File: src/rtl/debug_port_pkg.sv
// Shared types and constants for the debug-port arbiter: FSM state encoding
// and the frame geometry (word width, byte count, ID/sequence field widths).
package debug_port_pkg;

    typedef enum logic [2:0] {
        ST_IDLE,
        ST_SYNC,
        ST_ID,
        ST_DATA,
        ST_GAP
    } state_t;

    localparam int         DATA_BYTES    = 6;
    localparam int         WORD_W        = 48;
    localparam logic [7:0] SYNC_BYTE_DEF = 8'hA5;
    localparam int         ID_SRC_W      = 4;
    localparam int         SEQ_W         = 4;

endpackage

File: src/rtl/rr_arbiter.sv
// Round-robin request picker: combinational search upward from the last winner,
// with the winner pointer updated only when the caller accepts the grant.
module rr_arbiter
    import debug_port_pkg::*;
#(
    parameter int NUM_SRC = 4
)
(
    input  logic                i_clk,
    input  logic                i_rst,
    input  logic [NUM_SRC-1:0]  i_req,
    input  logic                i_update,
    output logic [ID_SRC_W-1:0] o_grant,
    output logic                o_grant_valid
);

    localparam logic [2*NUM_SRC-1:0] ROT_LSB = {{(2*NUM_SRC-1){1'b0}}, 1'b1};

    logic [ID_SRC_W-1:0]  r_last_grant;
    logic [2*NUM_SRC-1:0] w_rot;
    int                   w_start;
    int                   w_idx;

    // Rotate requests so bit 0 is the source just after the last winner; the
    // descending loop leaves the lowest rotated position as the final winner.
    always_comb begin
        w_start = int'(r_last_grant) + 1;
        if (w_start >= NUM_SRC) begin
            w_start = 0;
        end
        w_rot         = {i_req, i_req} >> w_start;
        w_idx         = 0;
        o_grant       = '0;
        o_grant_valid = 1'b0;
        for (int i = NUM_SRC - 1; i >= 0; i--) begin
            if ((w_rot & (ROT_LSB << i)) != '0) begin
                w_idx = w_start + i;
                if (w_idx >= NUM_SRC) begin
                    w_idx = w_idx - NUM_SRC;
                end
                o_grant       = ID_SRC_W'(w_idx);
                o_grant_valid = 1'b1;
            end
        end
    end

    always_ff @(posedge i_clk) begin
        if (i_rst) begin
            r_last_grant <= ID_SRC_W'(NUM_SRC - 1);
        end else if (i_update) begin
            r_last_grant <= o_grant;
        end
    end

endmodule

File: src/rtl/debug_port_arbiter.sv
// Shares the 8-bit debug port between NUM_SRC 48-bit sources: grants one
// round-robin, then sends SYNC, ID and six data bytes (LSB first) with a strobe.
module debug_port_arbiter
    import debug_port_pkg::*;
#(
    parameter int         NUM_SRC    = 4,
    parameter int         GAP_CYCLES = 2,
    parameter logic [7:0] SYNC_BYTE  = SYNC_BYTE_DEF
)
(
    input  logic                      CLK_1MHZ,
    input  logic                      RESET,
    input  logic                      ENABLE,
    input  logic [NUM_SRC-1:0]        SRC_REQ,
    input  logic [NUM_SRC*WORD_W-1:0] SRC_DATA,
    output logic [NUM_SRC-1:0]        SRC_ACK,
    output logic [7:0]                D_OUT,
    output logic                      D_STROBE,
    output logic                      FRAME_ACTIVE
);

    localparam logic [NUM_SRC-1:0] ACK_LSB  = NUM_SRC'(1);
    localparam logic [7:0]         GAP_LAST = 8'(GAP_CYCLES - 1);
    localparam logic [2:0]         BYTE_LAST = 3'(DATA_BYTES - 1);

    state_t                r_state;
    state_t                w_state_nxt;
    logic [7:0]            r_d_out;
    logic                  r_strobe;
    logic                  r_active;
    logic [NUM_SRC-1:0]    r_ack;
    logic [SEQ_W-1:0]      r_seq;
    logic [ID_SRC_W-1:0]   r_id;
    logic [WORD_W-1:0]     r_shift;
    logic [2:0]            r_byte_cnt;
    logic [7:0]            r_gap_cnt;

    logic [7:0]            w_d_nxt;
    logic                  w_strobe_nxt;
    logic                  w_active_nxt;
    logic [NUM_SRC-1:0]    w_ack_nxt;
    logic [2:0]            w_byte_cnt_nxt;
    logic [7:0]            w_gap_cnt_nxt;
    logic                  w_take;
    logic [ID_SRC_W-1:0]   w_grant;
    logic                  w_grant_valid;
    logic [WORD_W-1:0]     w_word;

    rr_arbiter #(
        .NUM_SRC (NUM_SRC)
    ) u_rr (
        .i_clk         (CLK_1MHZ),
        .i_rst         (RESET),
        .i_req         (SRC_REQ),
        .i_update      (w_take),
        .o_grant       (w_grant),
        .o_grant_valid (w_grant_valid)
    );

    assign w_word = WORD_W'(SRC_DATA >> (WORD_W * int'(w_grant)));

    // Outputs are computed for the state being entered and registered with it.
    always_comb begin
        w_state_nxt    = r_state;
        w_d_nxt        = 8'h00;
        w_strobe_nxt   = 1'b0;
        w_active_nxt   = 1'b0;
        w_ack_nxt      = '0;
        w_byte_cnt_nxt = r_byte_cnt;
        w_gap_cnt_nxt  = r_gap_cnt;
        w_take         = 1'b0;
        case (r_state)
            ST_IDLE: begin
                if (ENABLE && w_grant_valid) begin
                    w_take       = 1'b1;
                    w_state_nxt  = ST_SYNC;
                    w_d_nxt      = SYNC_BYTE;
                    w_strobe_nxt = 1'b1;
                    w_active_nxt = 1'b1;
                    w_ack_nxt    = ACK_LSB << w_grant;
                end
            end
            ST_SYNC: begin
                w_state_nxt  = ST_ID;
                w_d_nxt      = {r_seq, r_id};
                w_strobe_nxt = 1'b1;
                w_active_nxt = 1'b1;
            end
            ST_ID: begin
                w_state_nxt    = ST_DATA;
                w_d_nxt        = r_shift[7:0];
                w_strobe_nxt   = 1'b1;
                w_active_nxt   = 1'b1;
                w_byte_cnt_nxt = 3'd0;
            end
            ST_DATA: begin
                if (r_byte_cnt == BYTE_LAST) begin
                    if (GAP_CYCLES == 0) begin
                        w_state_nxt = ST_IDLE;
                    end else begin
                        w_state_nxt   = ST_GAP;
                        w_active_nxt  = 1'b1;
                        w_gap_cnt_nxt = 8'd0;
                    end
                end else begin
                    w_d_nxt        = r_shift[7:0];
                    w_strobe_nxt   = 1'b1;
                    w_active_nxt   = 1'b1;
                    w_byte_cnt_nxt = r_byte_cnt + 3'd1;
                end
            end
            ST_GAP: begin
                if (r_gap_cnt == GAP_LAST) begin
                    w_state_nxt = ST_IDLE;
                end else begin
                    w_active_nxt  = 1'b1;
                    w_gap_cnt_nxt = r_gap_cnt + 8'd1;
                end
            end
            default: begin
                w_state_nxt = ST_IDLE;
            end
        endcase
    end

    always_ff @(posedge CLK_1MHZ) begin
        if (RESET) begin
            r_state    <= ST_IDLE;
            r_d_out    <= 8'h00;
            r_strobe   <= 1'b0;
            r_active   <= 1'b0;
            r_ack      <= '0;
            r_seq      <= '0;
            r_byte_cnt <= 3'd0;
            r_gap_cnt  <= 8'd0;
        end else begin
            r_state    <= w_state_nxt;
            r_d_out    <= w_d_nxt;
            r_strobe   <= w_strobe_nxt;
            r_active   <= w_active_nxt;
            r_ack      <= w_ack_nxt;
            r_byte_cnt <= w_byte_cnt_nxt;
            r_gap_cnt  <= w_gap_cnt_nxt;
            if (r_state == ST_ID) begin
                r_seq <= r_seq + 1'b1;
            end
        end
    end

    // Frame payload: latched once at grant, then drained one byte per cycle.
    always_ff @(posedge CLK_1MHZ) begin
        if (w_take) begin
            r_shift <= w_word;
            r_id    <= w_grant;
        end else if (r_state == ST_ID || r_state == ST_DATA) begin
            r_shift <= r_shift >> 8;
        end
    end

    assign D_OUT        = r_d_out;
    assign D_STROBE     = r_strobe;
    assign FRAME_ACTIVE = r_active;
    assign SRC_ACK      = r_ack;

endmodule

File: config.mk
export PLATFORM = asap7
export DESIGN_NAME = debug_port_arbiter
export DESIGN_NICKNAME = d
export VERILOG_FILES = /design/src/rtl/debug_port_pkg.sv /design/src/rtl/rr_arbiter.sv /design/src/rtl/debug_port_arbiter.sv
export SDC_FILE = /design/constraint.sdc
export NUM_CORES = 1
export LEC_CHECK = 0
export BUFFER_PORTS_ARGS = -buffer_cell BUFx2_ASAP7_75t_R
export CAP_MARGIN = 5
export CELL_PAD_IN_SITES_DETAIL_PLACEMENT = 0
export CELL_PAD_IN_SITES_GLOBAL_PLACEMENT = 1
export CORE_AREA = 1 1 11.4 19.3
export CORNER = BC
export CTS_CLUSTER_SIZE = 40
export DETAILED_ROUTE_END_ITERATION = 12
export DIE_AREA = 0 0 12.4 20.3
export GPL_ROUTABILITY_DRIVEN = 0
export HOLD_SLACK_MARGIN = 2.0
export PLACE_DENSITY = 0.87
export SYNTH_ARGS = -nofsm -noshare
export SYNTH_HDL_FRONTEND = slang
export SYNTH_SLANG_ARGS = --single-unit
File: constraint.sdc
# times in ps, capacitances in fF
create_clock -name CLK_1MHZ -period 600 [get_ports CLK_1MHZ]
set_clock_uncertainty 10 [all_clocks]
set_input_delay 90 -clock CLK_1MHZ [delete_from_list [all_inputs] [get_ports CLK_1MHZ]]
set_output_delay 90 -clock CLK_1MHZ [all_outputs]
set_load 5 [all_outputs]
==> flow_metrics.env, run 1 <==
export IMPL_peakVddDrop_uv=4720
export IMPL_fin_crit_sh=0.629
export IMPL_max_stage_delay_ps=100
export IMPL_min_to="D_OUT[1]"
export IMPL_layout_commonest_cell="BUFx2"
export IMPL_pin_count=213
export IMPL_clk_pin_slew_ps=21
export IMPL_drtIter0Drc=104
export IMPL_cap_violations=0
export IMPL_die_y_um=20.3
export IMPL_cp_end_kind="flip-flop"
export IMPL_clockBufferDepth=2
export IMPL_area_growth_pct=23.3
export IMPL_post_cts_resized=0
export IMPL_fin_hold_ws_ps=24.5
export IMPL_firstDrtPassIters=4
export IMPL_fin_area_um2=94.9
export IMPL_grt_max_degree=100
export IMPL_rsz0062_at_grt="no"
export IMPL_hp_class="reg2reg"
export IMPL_die_w_um=12.4
export IMPL_cp_required_ps=638
export IMPL_core_area_um2=188
export IMPL_min_period_ps=377
export IMPL_synth_avg_cell_area_um2=0.121
export IMPL_regToRegStartpoint="r_state[1]"
export IMPL_cts_buffers=9
export IMPL_timing_reg2reg_setup_slack_ps=223
export IMPL_leakage_uw=0.0590
export IMPL_grt_pass1_vias=6249
export IMPL_dp_hpwl_mm=1.52
export IMPL_grt_usage=0.0941
export IMPL_finalHoldViolCount=0
export IMPL_wl_per_cell_um=2.05
export IMPL_antenna_cells=0
export IMPL_power_uw=1180
export IMPL_grt_pass1_wl_mm=3.03
export IMPL_overflow=0
export IMPL_fmax_mhz=2650
export IMPL_outcome="finished clean"
export IMPL_cp_start_kind="flip-flop"
export IMPL_drive_gt1_frac=0.541
export IMPL_num_vias=6211
export IMPL_setup_viol_count_final=0
export IMPL_path_max_fanout=36
export IMPL_slew_violations=0
export IMPL_worst_setup_path_type="reg2reg"
export IMPL_crit_path_cell_trace="AND4x1, NAND2x1, NAND2x1, OAI22x1, AO221x1"
export IMPL_routed_via_density=6.51
export IMPL_ys_seq_elements=84
export IMPL_final_nets=1014
export IMPL_syn_nets=837
export IMPL_antenna_left=0
export IMPL_finalWorstSetupSlack_ps=223
export IMPL_cts_tree="done"
export IMPL_syn_inst=638
export IMPL_cp_data_arrival_time_ps=415
export IMPL_syn_area_um2=77.0
export IMPL_drc_errors=0
export IMPL_ctsHoldBuffers=0
export IMPL_post_place_ws_ps=221
export IMPL_worst_pin_slew_ps=197
export IMPL_ys_seq_area_frac=0.318
export IMPL_reg2reg_depth=5
export IMPL_hp_start="r_id[1]"
export IMPL_powerDensity_nw_per_um2=12400
export IMPL_whs_path_depth=1
export IMPL_slew_headroom=0.386
export IMPL_crit_top_cell="NAND2x1"
export IMPL_die_area_um2=252
export IMPL_drt_total_wl_mm=1.95
export IMPL_clk_latency_ps=49
export IMPL_cts_sinks=84
export IMPL_start_util=0.410
export IMPL_port_buffers=212
export IMPL_tns_ps=0
export IMPL_r2r_end="r_shift[33]"
export IMPL_synth_cell_types=28
export IMPL_htreeDepth=3
export IMPL_most_common_layout_cells="BUFx2 (212), AND2x2 (143), DFFHQNx1 (84), AO21x1 (71), OA21x2 (53)"
export IMPL_cp_slowest_cell="NAND2x1"
export IMPL_cts_setup_buffers=0
export IMPL_rows=67
export IMPL_cts_root_buffer="BUFx4"
export IMPL_dpl_cell_area_um2=93.0
export IMPL_yosysWarnings=1
[routing by layer]
metal	vias up	track usage	wire (um)	share of wire
M4	129	0.0315	154	0.079
M5	0	0.0505	176	0.090
M3	333	0.200	971	0.50
M7	-	0	0	0
M6	0	0	0	0
M2	3158	0.175	649	0.33
M1	2591	-	-	-
[state kept, by name, indices dropped and copies added, names as in the netlist, 2 cells and up]
register and count:
r_shift 48, D_OUT 8, r_gap_cnt 8, SRC_ACK 4
r_seq 4, r_byte_cnt 3, r_state 3, r_id 2
u_rr.r_last_grant 2
[logic make-up (layout without fill, tap and decap cells)]
logic type / after synthesis / after routing / synth area share
DFF: 84 / 84 / 0.318
and+or+nand+nor: 229 / 229 / 0.262
AOI/OAI and AO/OA: 229 / 229 / 0.338
buffers and inverters: 92 / 274 / 0.0737
xor gates and xnor gates: 4 / 4 / 0.00833
[metrics by stage]
stage,instances,utilization
floorplan,638,-
global placement,938,0.496
detailed placement,938,0.496
CTS,954,0.506
global route,954,0.506
finish,954,0.506
[cells in the mapped netlist]
cell,instances,share of area
AND5x1,1,0.0015
OA31x2,1,0.0028
DFFHQNx1,84,0.32
AND2x2,143,0.16
OAI22x1,19,0.036
INVx2,1,0.00076
OR3x1,34,0.039
XOR2x2,1,0.0021
AOI21x1,5,0.0076
AO221x1,48,0.091
BUFx3,5,0.0057
AO32x1,1,0.0015
XNOR2x2,3,0.0063
AO22x1,1,0.0017
BUFx2,45,0.043
AND4x1,3,0.0040
AND3x1,14,0.016
OA21x2,53,0.070
INVx1,40,0.023
AOI221x1,1,0.0027
OA211x2,1,0.0015
OR2x2,7,0.0080
NAND2x1,15,0.017
OR4x1,2,0.0027
BUFx6f,1,0.0019
OAI21x1,28,0.042
NOR2x1,10,0.011
AO21x1,71,0.081
[area by class of cell]
cell class                 instances  area, um2
multi-input combinational        462       46.8
timing repair buffer             217       16.0
clock buffer                      11       1.39
tap                              134       3.91
sequential                        84       24.5
fill                            1065       92.6
clock inverter                     5      0.510
inverter                          41       1.81
[critical path, delay by kind of cell, from the launching register on]
kind             cells  cell delay [ps]
AO/OA/AOI/OAI        2               43
flip-flops           1               96
AND/OR/NAND/NOR      3              208
[power by group]
group	internal (uW)	switching, uW	leakage, uW	total (uW)
clock network	65.2	82.9	0.00155	148
registers	363	73.5	0.0134	437
logic	308	286	0.0441	594
[worst max-delay path by stage]
stage	from	end	slack, ps	depth (start not counted)
3_5_place_dp	r_state[1]	r_shift[29]	221	5
2_1_floorplan	SRC_REQ[2]	r_shift[28]	339	8
5_1_grt	r_state[1]	r_shift[33]	209	5
3_3_place_gp	r_state[1]	r_shift[28]	225	5
4_1_cts	r_state[1]	r_shift[29]	227	5
6_report	r_state[1]	r_shift[33]	223	5
Power figures use the tool's default switching activity.
==> run 2: changes to the inputs <==
ABC_AREA = 1   (was default)
CORE_AREA = 1 1 13 22.1   (was 1 1 11.4 19.3)
DIE_AREA = 0 0 14 23.1   (was 0 0 12.4 20.3)
PLACE_DENSITY = 0.83   (was 0.87)
clock period = 380 ps   (was 600 ps; I/O delays follow)
==> run 2 against run 1 <==
Compared with the run above: final area increased by 27%; via count grew 28%; non-clock buffer count increased by 19; clock-buffer cell count up 1; worst hold slack lost 6.0 ps; clock power increased by 68%; final cell count rose by 29%; highest routed layer unchanged.
==> flow_metrics.env, run 2 <==
export IMPL_outcome="finished clean"
export IMPL_layout_commonest_cell="BUFx2"
export IMPL_num_vias=7936
export IMPL_rows=77
export IMPL_dp_hpwl_mm=2.03
export IMPL_grt_pass1_vias=7747
export IMPL_area_growth_pct=19.2
export IMPL_wl_per_cell_um=2.01
export IMPL_leakage_uw=0.0713
export IMPL_drtIter0Drc=101
export IMPL_most_common_layout_cells="BUFx2 (212), OAI21x1 (160), NAND2x1 (127), INVx1 (121), AOI21x1 (86)"
export IMPL_finalHoldViolCount=0
export IMPL_fmax_mhz=2860
export IMPL_synthArstFlopShare=0
export IMPL_p_int_uw=1600
export IMPL_core_area_um2=248
export IMPL_overflow=0
export IMPL_die_y_um=23.1
export IMPL_synth_top_cell_area_share=0.242
export IMPL_antenna_cells=0
export IMPL_switching_share=0.538
export IMPL_clockBufferDepth=2
export IMPL_min_period_ps=349
export IMPL_htreeDepth=3
export IMPL_drive_gt1_frac=0.303
export IMPL_drt_total_wl_mm=2.48
export IMPL_final_nets=1275
export IMPL_p_sw_uw=1860
export IMPL_ctsHoldBuffers=0
export IMPL_cp_required_ps=417
export IMPL_dp_cells=1219
export IMPL_power_uw=3460
export IMPL_ys_seq_area_frac=0.242
export IMPL_final_fill_count=1424
export IMPL_synth_commonest_cells="OAI21x1 (160), NAND2x1 (127), INVx1 (122)"
export IMPL_syn_inst=890
export IMPL_firstDrtPassIters=3
export IMPL_path_max_fanout=57
export IMPL_start_util=0.407
export IMPL_routed_via_density=6.43
export IMPL_synth_avg_cell_area_um2=0.114
export IMPL_grt_pass1_wl_mm=3.80
export IMPL_slew_violations=0
export IMPL_grt_max_degree=58
export IMPL_die_w_um=14
export IMPL_tns_ps=0
export IMPL_yosysWarnings=1
export IMPL_cts_tree="done"
export IMPL_worst_pin_slew_ps=166
export IMPL_fin_crit_sh=0.920
export IMPL_port_buffers=212
export IMPL_yosysMostFrequentCell="OAI21x1"
export IMPL_cts_buffers=9
export IMPL_antenna_left=0
export IMPL_largest_reg_flops=48
export IMPL_syn_nets=1089
export IMPL_hp_class="in2reg"
export IMPL_worst_setup_path_type="reg2reg"
export IMPL_post_cts_resized=0
export IMPL_powerDensity_nw_per_um2=28700
export IMPL_cp_data_arrival_time_ps=386
export IMPL_pin_count=213
export IMPL_cap_violations=0
export IMPL_clk_pin_slew_ps=22
export IMPL_setup_viol_count_final=0
export IMPL_cts_sinks=84
export IMPL_fin_cells=1235
export IMPL_seqPwrFrac=0.183
export IMPL_post_route_util=0.486
export IMPL_die_area_um2=323
export IMPL_slew_headroom=0.480
export IMPL_regMostFlops="r_shift"
export IMPL_p_clk_frac=0.072
export IMPL_rsz0062_at_grt="no"
export IMPL_cp_start_kind="flip-flop"
export IMPL_syn_area_um2=101
export IMPL_cts_setup_buffers=0
export IMPL_cts_root_buffer="BUFx4"
export IMPL_pwr_share_comb=0.745
export IMPL_synth_cell_types=31
export IMPL_yosysTopAreaCell="DFFHQNx1"
export IMPL_ys_seq_elements=84
export IMPL_cp_end_kind="flip-flop"
export IMPL_synth_area_leaders="DFFHQNx1 (24%), OAI21x1 (18%), NAND2x1 (11%)"
export IMPL_clk_latency_ps=50
export IMPL_grt_usage=0.0935
export IMPL_fin_hold_ws_ps=18.6
export IMPL_ys_dominant_reg_cell="DFFHQNx1"
export IMPL_drc_errors=0
export IMPL_peakVddDrop_uv=10400
run 2: changes by cell type after synthesis, sizes merged, moves of 48 or more:
cell,delta
OAI21,+132
NAND2,+115
AO221,-48
INV,+84
AND2,-111
AOI21,+81
run 2: kinds of logic (layout without fill, tap and decap cells):
| group | Yosys count | in the layout | share of synthesized area |
|---|---|---|---|
| AOI/OAI and AO/OA | 322 | 322 | 0.362 |
| xor gates and xnor gates | 8 | 8 | 0.0127 |
| buffers and inverters | 186 | 377 | 0.104 |
| DFF | 84 | 84 | 0.242 |
| and+or+nand+nor | 290 | 290 | 0.278 |
run 2: per-stage QoR:
step	instance area [um2]	setup slack (ps)
global route	120	25.9
global placement	118	46.3
CTS	120	43.4
floorplan	101	100
finish	120	30.5
detailed placement	118	40.7
run 2: path summary, 6_finish.rpt:
check                           slack (ps)            startpoint      endpoint  cells past startpoint
worst max-delay path                    31  u_rr.r_last_grant[0]   r_shift[36]                     11
worst min-delay path                    19                 RESET  r_gap_cnt[1]                      2
worst max register to register          31  u_rr.r_last_grant[0]   r_shift[36]                     11
worst min register to register          33            r_shift[3]      D_OUT[3]                      2
run 2: layout make-up:
class	instances	area, um2	share of cell area
inverters	125	5.55	0.0461
repair buffers	236	17.9	0.149
well taps	154	4.49	0.0373
clock buffers	12	1.71	0.0142
flip-flops and latches	84	24.5	0.203
clock inverters	4	0.321	0.00266
multi-input cells	620	66.0	0.548
run 2: routing by layer:
metal	part of all wire	wire length, um	global-route usage	vias up
M1	-	-	-	3279
M2	0.33	826	0.178	4142
M3	0.51	1270	0.201	392
M4	0.086	213	0.0292	123
M5	0.070	174	0.0464	0
M6	0	0	0	0
M7	0	0	0	-
run 2: critical path, stage by stage (launching register included):
cell,delay [ps]
DFFHQNx1,65
XOR2x2,49
INVx4,15
NAND2x1,21
NAND2x1,15
INVx1,11
AOI21x1,13
BUFx6f,30
OAI21x1,32
OAI21x1,15
AOI21x1,13
OAI21x1,10
run 2: power by group through the flow:
stage,Combinational [uW],Sequential [uW],Clock (uW)
detailed placement,2570,649,0
floorplan,2290,639,0
global placement,2570,649,0
CTS,2580,634,250
finish,2580,634,248
global route,2700,640,257
==> run 3: changes to the inputs <==
CORE_AREA = 1 1 17.1 15.7   (was 1 1 13 22.1)
DIE_AREA = 0 0 18.1 16.7   (was 0 0 14 23.1)
PLACE_DENSITY = 0.88   (was 0.83)
clock period = 450 ps   (was 380 ps; I/O delays follow)
==> run 3 against run 2 <==
Compared with the run above: global-route usage increased by 0.21 points; register-to-register slack improved by 42 ps; combinational power decreased by 16%; via count increased by 1.0%; worst hold slack improved by 8.9 ps; clock power decreased by 6%; non-clock buffer count decreased by 8; sequential share of layout area increased by 0.24 points; setup slack improved by 42 ps; die area decreased by 6.5%; critical path type unchanged; highest routed layer unchanged.
==> flow_metrics.env, run 3 (synthesis results as in run 2) <==
export IMPL_outcome="finished clean"
export IMPL_cts_setup_buffers=0
export IMPL_overflow=0
export IMPL_critPathBufInv=3
export IMPL_grt_max_degree=58
export IMPL_slew_violations=0
export IMPL_die_area_um2=302
export IMPL_port_buffers=212
export IMPL_largest_reg_flops=48
export IMPL_grt_pass1_wl_mm=3.73
export IMPL_cap_violations=0
export IMPL_wl_m3_mm=1.05
export IMPL_firstDrtPassIters=3
export IMPL_start_util=0.432
export IMPL_p_sw_uw=1580
export IMPL_peakVddDrop_uv=9710
export IMPL_routed_via_density=6.79
export IMPL_cp_top_family="simple AND/OR/NAND/NOR gates"
export IMPL_post_cts_resized=0
export IMPL_clk_pin_slew_ps=23
export IMPL_dp_hpwl_mm=1.88
export IMPL_path_max_fanout=26
export IMPL_hp_class="in2reg"
export IMPL_final_nets=1267
export IMPL_tns_ps=0
export IMPL_area_growth_pct=17.8
export IMPL_clk_latency_ps=51
export IMPL_regMostFlops="r_shift"
export IMPL_drive_gt1_frac=0.298
export IMPL_p_int_uw=1350
export IMPL_num_vias=8017
export IMPL_htreeDepth=3
export IMPL_grt_usage=0.0956
export IMPL_powerDensity_nw_per_um2=24600
export IMPL_die_y_um=16.7
export IMPL_worst_pin_slew_ps=165
export IMPL_grt_pass1_vias=7688
export IMPL_cp_start_kind="flip-flop"
export IMPL_layout_commonest_cell="BUFx2"
export IMPL_ctsHoldBuffers=0
export IMPL_cp_data_arrival_time_ps=415
export IMPL_seqPwrFrac=0.182
export IMPL_rows=54
export IMPL_setup_viol_count_final=0
export IMPL_antenna_cells=0
export IMPL_cp_required_ps=488
export IMPL_wl_m2_um=928
export IMPL_fmax_mhz=2650
export IMPL_cp_slowest_cell="INVx2"
export IMPL_wl_per_cell_um=2.01
export IMPL_die_w_um=18.1
export IMPL_wl_m4_um=275
export IMPL_fin_crit_sh=0.838
export IMPL_finalHoldViolCount=0
export IMPL_power_uw=2930
export IMPL_cts_sinks=84
export IMPL_most_common_layout_cells="BUFx2 (212), OAI21x1 (160), NAND2x1 (127), INVx1 (121), AOI21x1 (86)"
export IMPL_switching_share=0.538
export IMPL_p_clk_frac=0.080
export IMPL_cts_tree="done"
export IMPL_drtIter0Drc=166
export IMPL_pin_count=213
export IMPL_leakage_uw=0.0712
export IMPL_fin_hold_ws_ps=27.5
export IMPL_cts_buffers=9
export IMPL_max_stage_delay_ps=55
export IMPL_cp_end_kind="flip-flop"
export IMPL_crit_path_cell_trace="BUFx3, NAND2x1, NAND2x1, NOR2x1, AOI21x1, NAND2x1, INVx2, NAND2x1, INVx2, AOI21x1, OAI21x1"
export IMPL_worst_setup_path_type="reg2reg"
export IMPL_min_period_ps=377
export IMPL_drt_total_wl_mm=2.37
export IMPL_crit_top_cell="NAND2x1"
export IMPL_pwr_share_comb=0.738
export IMPL_antenna_left=0
export IMPL_clockBufferDepth=2
export IMPL_core_area_um2=234
export IMPL_cts_root_buffer="BUFx4"
export IMPL_slew_headroom=0.484
export IMPL_drc_errors=0
export IMPL_rsz0062_at_grt="no"
## run 3: changes by cell type in the layout (fill, tap and decap cells not counted)
| cell | previous run | this run |
|---|---|---|
| BUFx12 | 1 | 0 |
| BUFx24 | 1 | 2 |
| BUFx3 | 18 | 8 |
| BUFx4f | 1 | 0 |
| BUFx6f | 6 | 8 |
| CKINVDCx5p33 | 0 | 1 |
| INVx3 | 3 | 0 |
| INVx5 | 1 | 2 |
| INVx6 | 0 | 2 |
## run 3: area by class of cell
class | instances | area [um2]
Clock inverter | 5 | 0.758
Sequential cell | 84 | 24.5
Multi-Input combinational cell | 620 | 66.0
Fill cell | 1304 | 115
Tap cell | 108 | 3.15
Clock buffer | 11 | 1.79
Timing Repair Buffer | 228 | 17.3
Inverter | 125 | 5.55
## run 3: worst reg2reg max path, stage by stage (launching register included)
cell and delay [ps]:
DFFHQNx1 52, BUFx3 31, NAND2x1 21, NAND2x1 15, NOR2x1 12, AOI21x1 26, NAND2x1 45, INVx2 55
NAND2x1 42, INVx2 33, AOI21x1 22, OAI21x1 10
## run 3: worst paths after layout
path / start / end / slack [ps] / cells after the start
worst min register to register: r_shift[3] / D_OUT[3] / 33 / 2
worst max-delay path: u_rr.r_last_grant[0] / r_shift[7] / 73 / 11
worst min-delay path: RESET / r_gap_cnt[1] / 28 / 2
worst max register to register: u_rr.r_last_grant[0] / r_shift[7] / 73 / 11
## run 3: layer usage
layer / GRT usage / part of all wire
M6: 0 / 0
M4: 0.0479 / 0.12
M5: 0.0288 / 0.051
M2: 0.223 / 0.39
M3: 0.171 / 0.44
M7: 0 / 0
## run 3: stage by stage
| stage | instance area [um2] | std cells | setup WS, ps | utilization |
|---|---|---|---|---|
| detailed placement | 117 | 1165 | 77.5 | 0.498 |
| global route | 119 | 1181 | 61.2 | 0.509 |
| global placement | 117 | 1165 | 82.4 | 0.498 |
| finish | 119 | 1181 | 72.8 | 0.509 |
| CTS | 119 | 1181 | 80.5 | 0.509 |
| floorplan | 101 | 890 | 169 | - |
## run 3: power groups by stage
| stage | Clock [uW] | Combinational, uW | Sequential, uW |
|---|---|---|---|
| 2_1_floorplan | 0 | 1930 | 540 |
| 3_3_place_gp | 0 | 2150 | 547 |
| 3_5_place_dp | 0 | 2160 | 546 |
| 4_1_cts | 234 | 2160 | 534 |
| 5_1_grt | 242 | 2270 | 539 |
| 6_report | 233 | 2160 | 534 |
